## config.mk

```make
export PLATFORM = ihp-sg13g2
export DESIGN_NAME = transport_packetizer
export DESIGN_NICKNAME = d
export VERILOG_FILES = /design/src/rtl/transport_pkg.sv /design/src/rtl/sync_fifo_fwft.sv /design/src/rtl/transport_packetizer.sv
export SDC_FILE = /design/constraint.sdc
export NUM_CORES = 2
export LEC_CHECK = 0
export BUFFER_PORTS_ARGS = -buffer_cell sg13g2_buf_2
export CAP_MARGIN = 20
export CELL_PAD_IN_SITES_DETAIL_PLACEMENT = 1
export CELL_PAD_IN_SITES_GLOBAL_PLACEMENT = 1
export CORE_MARGIN = 20
export CORE_UTILIZATION = 45
export CTS_BUF_LIST = sg13g2_buf_8
export CTS_CLUSTER_DIAMETER = 150
export DETAILED_ROUTE_END_ITERATION = 10
export GPL_ROUTABILITY_DRIVEN = 1
export PLACE_DENSITY = 0.8
export SYNTH_ARGS = -nofsm -noshare
export SYNTH_HDL_FRONTEND = slang
export SYNTH_HIERARCHICAL = 1
export SYNTH_SLANG_ARGS = --single-unit
```

## constraint.sdc

```tcl
create_clock -name clk -period 1.9 [get_ports clk]
set_input_delay 0.19 -clock clk [delete_from_list [all_inputs] [get_ports clk]]
set_output_delay 0.19 -clock clk [all_outputs]
set_load 0.005 [all_outputs]
```

## src/rtl/transport_pkg.sv

```systemverilog
`default_nettype none
// ============================================================================
// Module   : transport_pkg
// Brief    : Shared type codes, header field widths and FSM state encodings
//            for the transport-layer transmit packetizer.
// Revision : 1.0  initial release
// ============================================================================
package transport_pkg;

    localparam int TYPE_W = 2;
    localparam int SEQ_W  = 6;

    localparam logic [TYPE_W-1:0] TYPE_CTRL  = 2'b01;
    localparam logic [TYPE_W-1:0] TYPE_AUDIO = 2'b10;

    typedef enum logic [1:0] {
        W_IDLE  = 2'd0,
        W_CTRL  = 2'd1,
        W_ACOPY = 2'd2
    } wstate_t;

    typedef enum logic [0:0] {
        R_IDLE = 1'b0,
        R_SEND = 1'b1
    } rstate_t;

    // Header byte: type code in the top two bits, per-type sequence below.
    function automatic logic [7:0] makeHeader(input logic [TYPE_W-1:0] typeCode,
                                              input logic [SEQ_W-1:0]  seq);
        return {typeCode, seq};
    endfunction

endpackage
`default_nettype wire

```

## src/rtl/sync_fifo_fwft.sv

```systemverilog
`default_nettype none
// ============================================================================
// Module   : sync_fifo_fwft
// Brief    : Single-clock first-word-fall-through FIFO with synchronous reset.
//            The head entry is visible on o_rdData whenever o_empty is low.
//            DEPTH need not be a power of two.
// Revision : 1.0  initial release
// ============================================================================
module sync_fifo_fwft #(
    parameter  int DEPTH = 256,
    parameter  int WIDTH = 8,
    localparam int AW    = $clog2(DEPTH),
    localparam int CW    = $clog2(DEPTH + 1)
) (
    input  logic             clk,
    input  logic             srst,
    input  logic             i_wrEn,
    input  logic [WIDTH-1:0] i_wrData,
    input  logic             i_rdEn,
    output logic [WIDTH-1:0] o_rdData,
    output logic             o_empty,
    output logic             o_full,
    output logic [CW-1:0]    o_count
);

    localparam logic [AW-1:0] c_LAST_PTR = AW'(DEPTH - 1);

    logic [WIDTH-1:0] r_mem [DEPTH];
    logic [AW-1:0]    r_wrPtr;
    logic [AW-1:0]    r_rdPtr;
    logic [CW-1:0]    r_count;
    logic             w_wr;
    logic             w_rd;

    assign o_empty  = (r_count == '0);
    assign o_full   = (r_count == CW'(DEPTH));
    assign o_count  = r_count;
    assign o_rdData = r_mem[r_rdPtr];
    assign w_wr     = i_wrEn && !o_full;
    assign w_rd     = i_rdEn && !o_empty;

    // Storage array; contents are don't-care until written.
    always_ff @(posedge clk) begin
        if (w_wr) begin
            r_mem[r_wrPtr] <= i_wrData;
        end
    end

    // Pointers and occupancy, wrapping explicitly at DEPTH-1.
    always_ff @(posedge clk) begin
        if (srst) begin
            r_wrPtr <= '0;
            r_rdPtr <= '0;
            r_count <= '0;
        end else begin
            if (w_wr) begin
                r_wrPtr <= (r_wrPtr == c_LAST_PTR) ? '0 : r_wrPtr + AW'(1);
            end
            if (w_rd) begin
                r_rdPtr <= (r_rdPtr == c_LAST_PTR) ? '0 : r_rdPtr + AW'(1);
            end
            case ({w_wr, w_rd})
                2'b10:   r_count <= r_count + CW'(1);
                2'b01:   r_count <= r_count - CW'(1);
                default: r_count <= r_count;
            endcase
        end
    end

endmodule
`default_nettype wire

```

## src/rtl/transport_packetizer.sv

```systemverilog
`default_nettype none
// ============================================================================
// Module   : transport_packetizer
// Brief    : Transmit packetizer. Builds fixed-size packets (type+sequence
//            header, payload, zero pad) from control/audio words, queues only
//            complete packets in a byte FIFO and streams them out byte-wise.
//            Optional macro TRANSPORT_CHECKSUM_EN: the last byte of every
//            packet becomes the XOR of all preceding bytes of that packet.
// Revision : 1.0  initial release
// ============================================================================
module transport_packetizer
    import transport_pkg::*;
#(
    parameter int PKT_BYTES  = 16,
    parameter int DATA_W     = 16,
    parameter int FIFO_BYTES = 256
) (
    input  logic                                       clk,
    input  logic                                       reset,
    input  logic                                       in_valid,
    output logic                                       in_ready,
    input  logic [1:0]                                 in_type,
    input  logic [DATA_W-1:0]                          in_data,
    input  logic                                       audio_flush,
    input  logic                                       tx_en,
    output logic [7:0]                                 out_data,
    output logic                                       out_valid,
    input  logic                                       out_ready,
    output logic                                       out_sop,
    output logic                                       out_eop,
    output logic [$clog2(FIFO_BYTES/PKT_BYTES+1)-1:0]  pkt_count,
    output logic                                       busy
);

    localparam int c_WB = DATA_W / 8;
`ifdef TRANSPORT_CHECKSUM_EN
    localparam int c_P  = PKT_BYTES - 2;
`else
    localparam int c_P  = PKT_BYTES - 1;
`endif
    localparam int c_IDX_W  = $clog2(PKT_BYTES);
    localparam int c_FILL_W = $clog2(c_P + 1);
    localparam int c_CNT_W  = $clog2(FIFO_BYTES / PKT_BYTES + 1);
    localparam int c_FCNT_W = $clog2(FIFO_BYTES + 1);
    localparam logic [c_IDX_W-1:0] c_LAST_IDX = c_IDX_W'(PKT_BYTES - 1);

    wstate_t               r_wstate, w_wnext;
    rstate_t               r_rstate, w_rnext;
    logic [c_IDX_W-1:0]    r_wrIdx;
    logic [c_IDX_W-1:0]    r_rdIdx;
    logic [DATA_W-1:0]     r_ctrlShift;
    logic [7:0]            r_aud [c_P];
    logic [c_FILL_W-1:0]   r_fill;
    logic                  r_audPend;
    logic [SEQ_W-1:0]      r_seqCtrl;
    logic [SEQ_W-1:0]      r_seqAud;
    logic                  r_commit;
    logic [c_CNT_W-1:0]    r_pktCount;
`ifdef TRANSPORT_CHECKSUM_EN
    logic [7:0]            r_csum;
`endif

    logic                  w_inFire, w_ctrlFire, w_audFire;
    logic [c_FILL_W-1:0]   w_fillNext;
    logic                  w_audFull;
    logic                  w_room;
    logic [c_FCNT_W-1:0]   w_free;
    logic [c_FCNT_W-1:0]   w_fifoCount;
    logic                  w_fifoEmpty, w_fifoFull;
    logic                  w_fifoWr, w_fifoRd;
    logic [7:0]            w_fifoWrData, w_fifoHead;
    logic [7:0]            w_payload;
    logic                  w_wrLast;
    logic                  w_sopFire;

    sync_fifo_fwft #(
        .DEPTH (FIFO_BYTES),
        .WIDTH (8)
    ) u_fifo (
        .clk      (clk),
        .srst     (reset),
        .i_wrEn   (w_fifoWr),
        .i_wrData (w_fifoWrData),
        .i_rdEn   (w_fifoRd),
        .o_rdData (w_fifoHead),
        .o_empty  (w_fifoEmpty),
        .o_full   (w_fifoFull),
        .o_count  (w_fifoCount)
    );

    // A whole packet's worth of space is reserved before a packet is begun,
    // so the writer never stalls part-way through a packet.
    assign w_free     = c_FCNT_W'(FIFO_BYTES) - w_fifoCount;
    assign w_room     = !w_fifoFull && (w_free >= c_FCNT_W'(PKT_BYTES));
    assign in_ready   = (r_wstate == W_IDLE) && !r_audPend && w_room;
    assign w_inFire   = in_valid && in_ready;
    assign w_ctrlFire = w_inFire && (in_type == TYPE_CTRL);
    assign w_audFire  = w_inFire && (in_type == TYPE_AUDIO);

    // Audio packet closes when full, or when the next word would not fit.
    assign w_fillNext = w_audFire ? r_fill + c_FILL_W'(c_WB) : r_fill;
    assign w_audFull  = (w_fillNext == c_FILL_W'(c_P)) ||
                        ((c_FILL_W'(c_P) - w_fillNext) < c_FILL_W'(c_WB));

    assign busy       = (r_wstate != W_IDLE) || r_audPend;

    // Writer state register.
    always_ff @(posedge clk) begin
        if (reset) begin
            r_wstate <= W_IDLE;
        end else begin
            r_wstate <= w_wnext;
        end
    end

    // Writer next state and the byte pushed into the FIFO each cycle.
    always_comb begin
        w_wnext      = r_wstate;
        w_fifoWr     = 1'b0;
        w_fifoWrData = '0;
        w_wrLast     = 1'b0;
        w_payload    = (r_wstate == W_CTRL) ? r_ctrlShift[DATA_W-1 -: 8] : r_aud[0];
        case (r_wstate)
            W_IDLE: begin
                if (r_audPend && w_room) begin
                    w_wnext = W_ACOPY;
                end else if (w_ctrlFire) begin
                    w_wnext = W_CTRL;
                end
            end
            W_CTRL, W_ACOPY: begin
                w_fifoWr = 1'b1;
                if (r_wrIdx == '0) begin
                    w_fifoWrData = (r_wstate == W_CTRL) ? makeHeader(TYPE_CTRL, r_seqCtrl)
                                                        : makeHeader(TYPE_AUDIO, r_seqAud);
`ifdef TRANSPORT_CHECKSUM_EN
                end else if (r_wrIdx == c_LAST_IDX) begin
                    w_fifoWrData = r_csum;
`endif
                end else begin
                    w_fifoWrData = w_payload;
                end
                if (r_wrIdx == c_LAST_IDX) begin
                    w_wrLast = 1'b1;
                    w_wnext  = W_IDLE;
                end
            end
            default: w_wnext = W_IDLE;
        endcase
    end

    // Writer datapath: byte index, control word shifter, sequence numbers.
    always_ff @(posedge clk) begin
        if (reset) begin
            r_wrIdx     <= '0;
            r_ctrlShift <= '0;
            r_seqCtrl   <= '0;
            r_seqAud    <= '0;
            r_commit    <= 1'b0;
        end else begin
            if (r_wstate == W_IDLE || w_wrLast) begin
                r_wrIdx <= '0;
            end else begin
                r_wrIdx <= r_wrIdx + c_IDX_W'(1);
            end
            // The shifter drains MSB byte first and fills with zero, which
            // doubles as the pad after the word is exhausted.
            if (w_ctrlFire) begin
                r_ctrlShift <= in_data;
            end else if (r_wstate == W_CTRL && r_wrIdx != '0) begin
                r_ctrlShift <= r_ctrlShift << 8;
            end
            if (w_wrLast && r_wstate == W_CTRL) begin
                r_seqCtrl <= r_seqCtrl + SEQ_W'(1);
            end
            if (w_wrLast && r_wstate == W_ACOPY) begin
                r_seqAud <= r_seqAud + SEQ_W'(1);
            end
            r_commit <= w_wrLast;
        end
    end

`ifdef TRANSPORT_CHECKSUM_EN
    // Running XOR over the bytes of the packet being written.
    always_ff @(posedge clk) begin
        if (reset) begin
            r_csum <= '0;
        end else if (w_fifoWr) begin
            r_csum <= (r_wrIdx == '0) ? w_fifoWrData : (r_csum ^ w_fifoWrData);
        end
    end
`endif

    // Audio assembly buffer: append words, close packets, drain on copy.
    always_ff @(posedge clk) begin
        if (reset) begin
            for (int k = 0; k < c_P; k++) begin
                r_aud[k] <= '0;
            end
            r_fill    <= '0;
            r_audPend <= 1'b0;
        end else if (r_wstate == W_ACOPY) begin
            // Shifting zeros in leaves the buffer clear once the copy ends.
            if (r_wrIdx != '0 && int'(r_wrIdx) <= c_P) begin
                for (int k = 0; k < c_P - 1; k++) begin
                    r_aud[k] <= r_aud[k+1];
                end
                r_aud[c_P-1] <= '0;
            end
            if (w_wrLast) begin
                r_fill    <= '0;
                r_audPend <= 1'b0;
            end
        end else begin
            if (w_audFire) begin
                for (int k = 0; k < c_P; k++) begin
                    for (int i = 0; i < c_WB; i++) begin
                        if (k == int'(r_fill) + i) begin
                            r_aud[k] <= in_data[DATA_W-1-8*i -: 8];
                        end
                    end
                end
                r_fill <= w_fillNext;
            end
            // A word arriving with flush is appended first, then closed.
            if ((w_audFire && w_audFull) || (audio_flush && w_fillNext != '0)) begin
                r_audPend <= 1'b1;
            end
        end
    end

    // Queued-packet counter: +1 after a packet is fully written, -1 on start.
    always_ff @(posedge clk) begin
        if (reset) begin
            r_pktCount <= '0;
        end else begin
            case ({r_commit, w_sopFire})
                2'b10:   r_pktCount <= r_pktCount + c_CNT_W'(1);
                2'b01:   r_pktCount <= r_pktCount - c_CNT_W'(1);
                default: r_pktCount <= r_pktCount;
            endcase
        end
    end

    assign pkt_count = r_pktCount;

    // Reader state register.
    always_ff @(posedge clk) begin
        if (reset) begin
            r_rstate <= R_IDLE;
        end else begin
            r_rstate <= w_rnext;
        end
    end

    // Reader next state: tx_en only gates the start of a packet.
    always_comb begin
        w_rnext = r_rstate;
        case (r_rstate)
            R_IDLE:  if (r_pktCount != '0 && tx_en) w_rnext = R_SEND;
            R_SEND:  if (out_ready && r_rdIdx == c_LAST_IDX) w_rnext = R_IDLE;
            default: w_rnext = R_IDLE;
        endcase
    end

    // Reader byte index within the packet being streamed.
    always_ff @(posedge clk) begin
        if (reset) begin
            r_rdIdx <= '0;
        end else if (r_rstate != R_SEND) begin
            r_rdIdx <= '0;
        end else if (out_ready) begin
            r_rdIdx <= (r_rdIdx == c_LAST_IDX) ? '0 : r_rdIdx + c_IDX_W'(1);
        end
    end

    assign out_valid = (r_rstate == R_SEND);
    assign out_data  = out_valid ? w_fifoHead : 8'h00;
    assign out_sop   = out_valid && (r_rdIdx == '0);
    assign out_eop   = out_valid && (r_rdIdx == c_LAST_IDX);
    assign w_fifoRd  = out_valid && out_ready && !w_fifoEmpty;
    assign w_sopFire = out_sop && out_ready;

endmodule
`default_nettype wire

```

==> metrics.md <==
| Metric | Value |
|---|---|
| Die Y | `approximately 700 um` |
| Max clock buf depth | `4` |
| Synthesized area | `approximately 200,000 um^2` |
| Core area | `approximately 440,000 um^2` |
| Clock power share | `0.300` |
| Worst Reg-to-Reg Cells | `15` |
| Min-delay worst type | `in -> reg` |
| Failing checks | `fanout limit, setup timing` |
| Switching power total | `approximately 0.014 W` |
| Max-fanout violation count | `1` |
| Most area-consuming cells after synthesis | `dfrbpq_1 56%, mux2_1 20%, mux4_1 10%, buf_4 1.8%, buf_8 1.6%` |
| RSZ-0062 raised after global routing | `true` |
| CP dominant cell by count | `buf_8` |
| Final Skew | `~0.028 ns` |
| Comb power frac | `0.021` |
| WL final | `about 470,000 um` |
| CP endpoint kind | `primary output` |
| Core Rows | `around 170` |
| Crit-path max cell delay | `roughly 0.45 ns` |
| Worst hold slack | `approximately 0.22 ns` |
| PD cells | `approximately 400 nW/um^2` |
| Crit path max-delay family | `buffers and inverters` |
| Crit path time final | `3.362 ns` |
| Crit-path slowest cell | `a221oi_1` |
| Layout Nets | `approximately 11,000` |
| Synth Flop Type | `dfrbpq_1` |
| I/O pin total | `42` |
| Reg clk slew, reported paths | `roughly 0.040 ns` |
| #FFs+latches synth | `about 2,300` |
| IO buf count | `between 40 and 50` |
| Arrival time worst endpoint | `roughly 3.2 ns` |
| Num tapcells | `0` |
| Netlist cell types | `41` |
| Wire per inst | `42.51 um` |
| CTS buffer count | `363` |
| Worst-Skew Late Latency | `about 0.55 ns` |
| Power Total | `about 0.095 W` |
| Synth top area share | `0.5589` |
| Setup violators final | `42` |
| Pin count of the biggest net entering global routing | `17` |
| Cell depth of the worst setup path | `16` |
| # clock sinks | `~2,300` |
| DR DRC count | `0` |
| Final worst slack | `-1.462 ns` |
| Dpl ws | `-1.216 ns` |
| Critical path type | `reg -> out` |
| Status | `complete, but fails checks` |
| Root buf cell | `buf_8` |
| Sequential area share after synthesis | `0.5589` |
| Area grow syn2layout | `20.26%` |
| Worst-path cell chain | `buf_8, buf_16, buf_8, inv_4, buf_8, mux2_1, nor4_1, nor4_2, buf_2, nor2b_2, a221oi_1, buf_4, nand4_1, buf_4, and2_1, buf_2` |
| CTS tree | `done` |
| Global-route total usage across every layer | `0.1182` |
| Synth Instances | `between 7,000 and 8,000` |
| Internal power | `between 0.08 and 0.09 W` |
| Hold depth | `4` |
| Max Slew Vio Count | `0` |
| Highest clock rate | `between 200 and 300 MHz` |
| Top-count cell post-synth | `dfrbpq_1` |
| Startpoint Class | `register` |
| Pre-antenna DRT Iters | `5` |
| First DRT Iteration DRCs | `slightly above 4,000` |
| Number of global-route vias before repair | `around 76,000` |
| Final hold vios | `0` |
| H-tree Lvls | `6` |
| Ys Warns | `5` |
| Ratio of cells with drive above 1 in the final layout | `0.1558` |
| CP required | `between 1.5 and 2 ns` |
| First-pass GRT wire length | `665,000 um` |
| Via count | `around 70,000` |
| Max-Cap Viols | `0` |
| Antenna violations before repair | `1` |
| Worst Path Max Fanout | `8` |
| GRT Residual Overflow | `0` |
| Die area | `between 400,000 and 500,000 um^2` |
| Worst-Margin Slew | `0.7019 ns` |
| Final core occ | `0.5452` |
| Pleak | `~13,000 nW` |
| Slew HR | `0.7201` |
| Ant diodes | `0` |
| Via density | `about 6.3` |
| Antenna Nets Post-Route | `0` |
| Peak VDD IR | `approximately 15 mV` |
| Flop pwr share | `0.679` |
| Synth cell count leaders | `2,250 x dfrbpq_1, 2,226 x mux2_1, 528 x mux4_1, 369 x nor2_1, 341 x buf_1` |
| Fin crit share | `1.770` |
| Global placer's final weighted congestion | `0.5003` |
| CP Buf/Inv Count | `9` |
| Cell accounting for the most synthesized area | `dfrbpq_1` |
| Switching part of the total | `0.1508` |
| Dpl hpwl | `approximately 350,000 um` |
| Initial Util | `0.4534` |
| Die Width | `roughly 700 um` |
| Syn avg cell area | `26.08 um^2` |
## routing by layer
| layer | GRT usage | share of wire | wire, um |
|---|---|---|---|
| Metal2 | 0.2860 | 0.53 | 250900 |
| Metal3 | 0.1904 | 0.44 | 205900 |
| Metal4 | 0.004965 | 0.033 | 15430 |
| Metal5 | 0.00002716 | 0.00051 | 242 |
## final cells by class
type	count	area (um^2)
fill	25150	197900
clock inverter	1	18.14
sequential	2250	110200
multi-input combinational	4368	75750
timing repair buffer	1812	25180
inverter	33	199.6
clock buffer	401	9458
tie	2250	16330
## final timing paths
| path | start | to | slack, ns |
|---|---|---|---|
| max | register | out_data[3] | -1.46 |
| min | in_data[13] | r_aud[1][53] | 0.22 |
| max reg2reg | u_fifo/o_count[0] | u_fifo/r_mem[2][7] | -0.04 |
| min reg2reg | r_ctrlShift[7] | r_ctrlShift[7] | 0.31 |
## through the flow
step | TNS, ns | cells | instance area [um^2]
after CTS | -10.11 | 11030 | 233700
after global routing | -114.76 | 11120 | 237200
after global placement | -19.86 | 10510 | 222000
final | -9.435 | 11120 | 237200
after floorplan | 0 | 9811 | 213500
after detailed placement | -51.23 | 10510 | 222100
## kinds of logic after synthesis
group | after synthesis | synth area share
AND/OR/NAND/NOR | 1212 | 0.05213
multiplexers | 2754 | 0.3068
buffers and inverters | 943 | 0.06024
flip-flops | 2250 | 0.5589
other | 2 | 0.00007360
XOR/XNOR | 46 | 0.003385
AO/OA/AOI/OAI | 356 | 0.01850
## worst reg2reg max path, delay by kind of cell (launching register included)
kind	cells	stage delay [ns]
multiplexers	1	0.18
buffers and inverters	8	0.85
AND/OR/NAND/NOR	6	0.59
flip-flops	1	0.20
## cells in the final DEF (no fill, tap or decap), drive strengths merged, types with 76 or more instances in the layout
master / n
dfrbpq: 2250
nand2: 306
buf: 2188
nand3: 145
o21ai: 88
nand2b: 76
tiehi: 2250
a21oi: 120
mux2: 2226
a22oi: 100
nor2: 418
mux4: 528
## flip-flops by register name, summed over array words and instances (netlist names), named ones only
signal / cells
out_valid: 1
pkt_count: 5
r_aud: 120
r_audPend: 1
r_commit: 1
r_ctrlShift: 16
r_fill: 3
r_rdIdx: 4
r_seqAud: 6
r_seqCtrl: 6
r_wrIdx: 4
r_wstate: 2
u_fifo/o_count: 9
u_fifo/r_mem: 2048
u_fifo/r_rdPtr: 8
u_fifo/r_wrPtr: 8
## power by group through the flow
stage | Sequential (W) | Combinational [W] | Clock, W
final | 0.0642 | 0.00194 | 0.0284
after global routing | 0.0642 | 0.00215 | 0.0300
after CTS | 0.0642 | 0.00169 | 0.0282
after detailed placement | 0.0649 | 0.00160 | 0
after global placement | 0.0649 | 0.00157 | 0
after floorplan | 0.0649 | 0.00111 | 0
## what timing repair did
item | in CTS | in global routing
cloned | 0 | 0
setup endpoints to repair | 967 | 1966
endpoints found under the hold margin | 154 | 0
resized for setup | 150 | 458
setup buffers | 90 | 118
pin swaps | 45 | 81
hold buffers | 25 | 0
No activity file was read; power rests on OpenSTA's default activity.
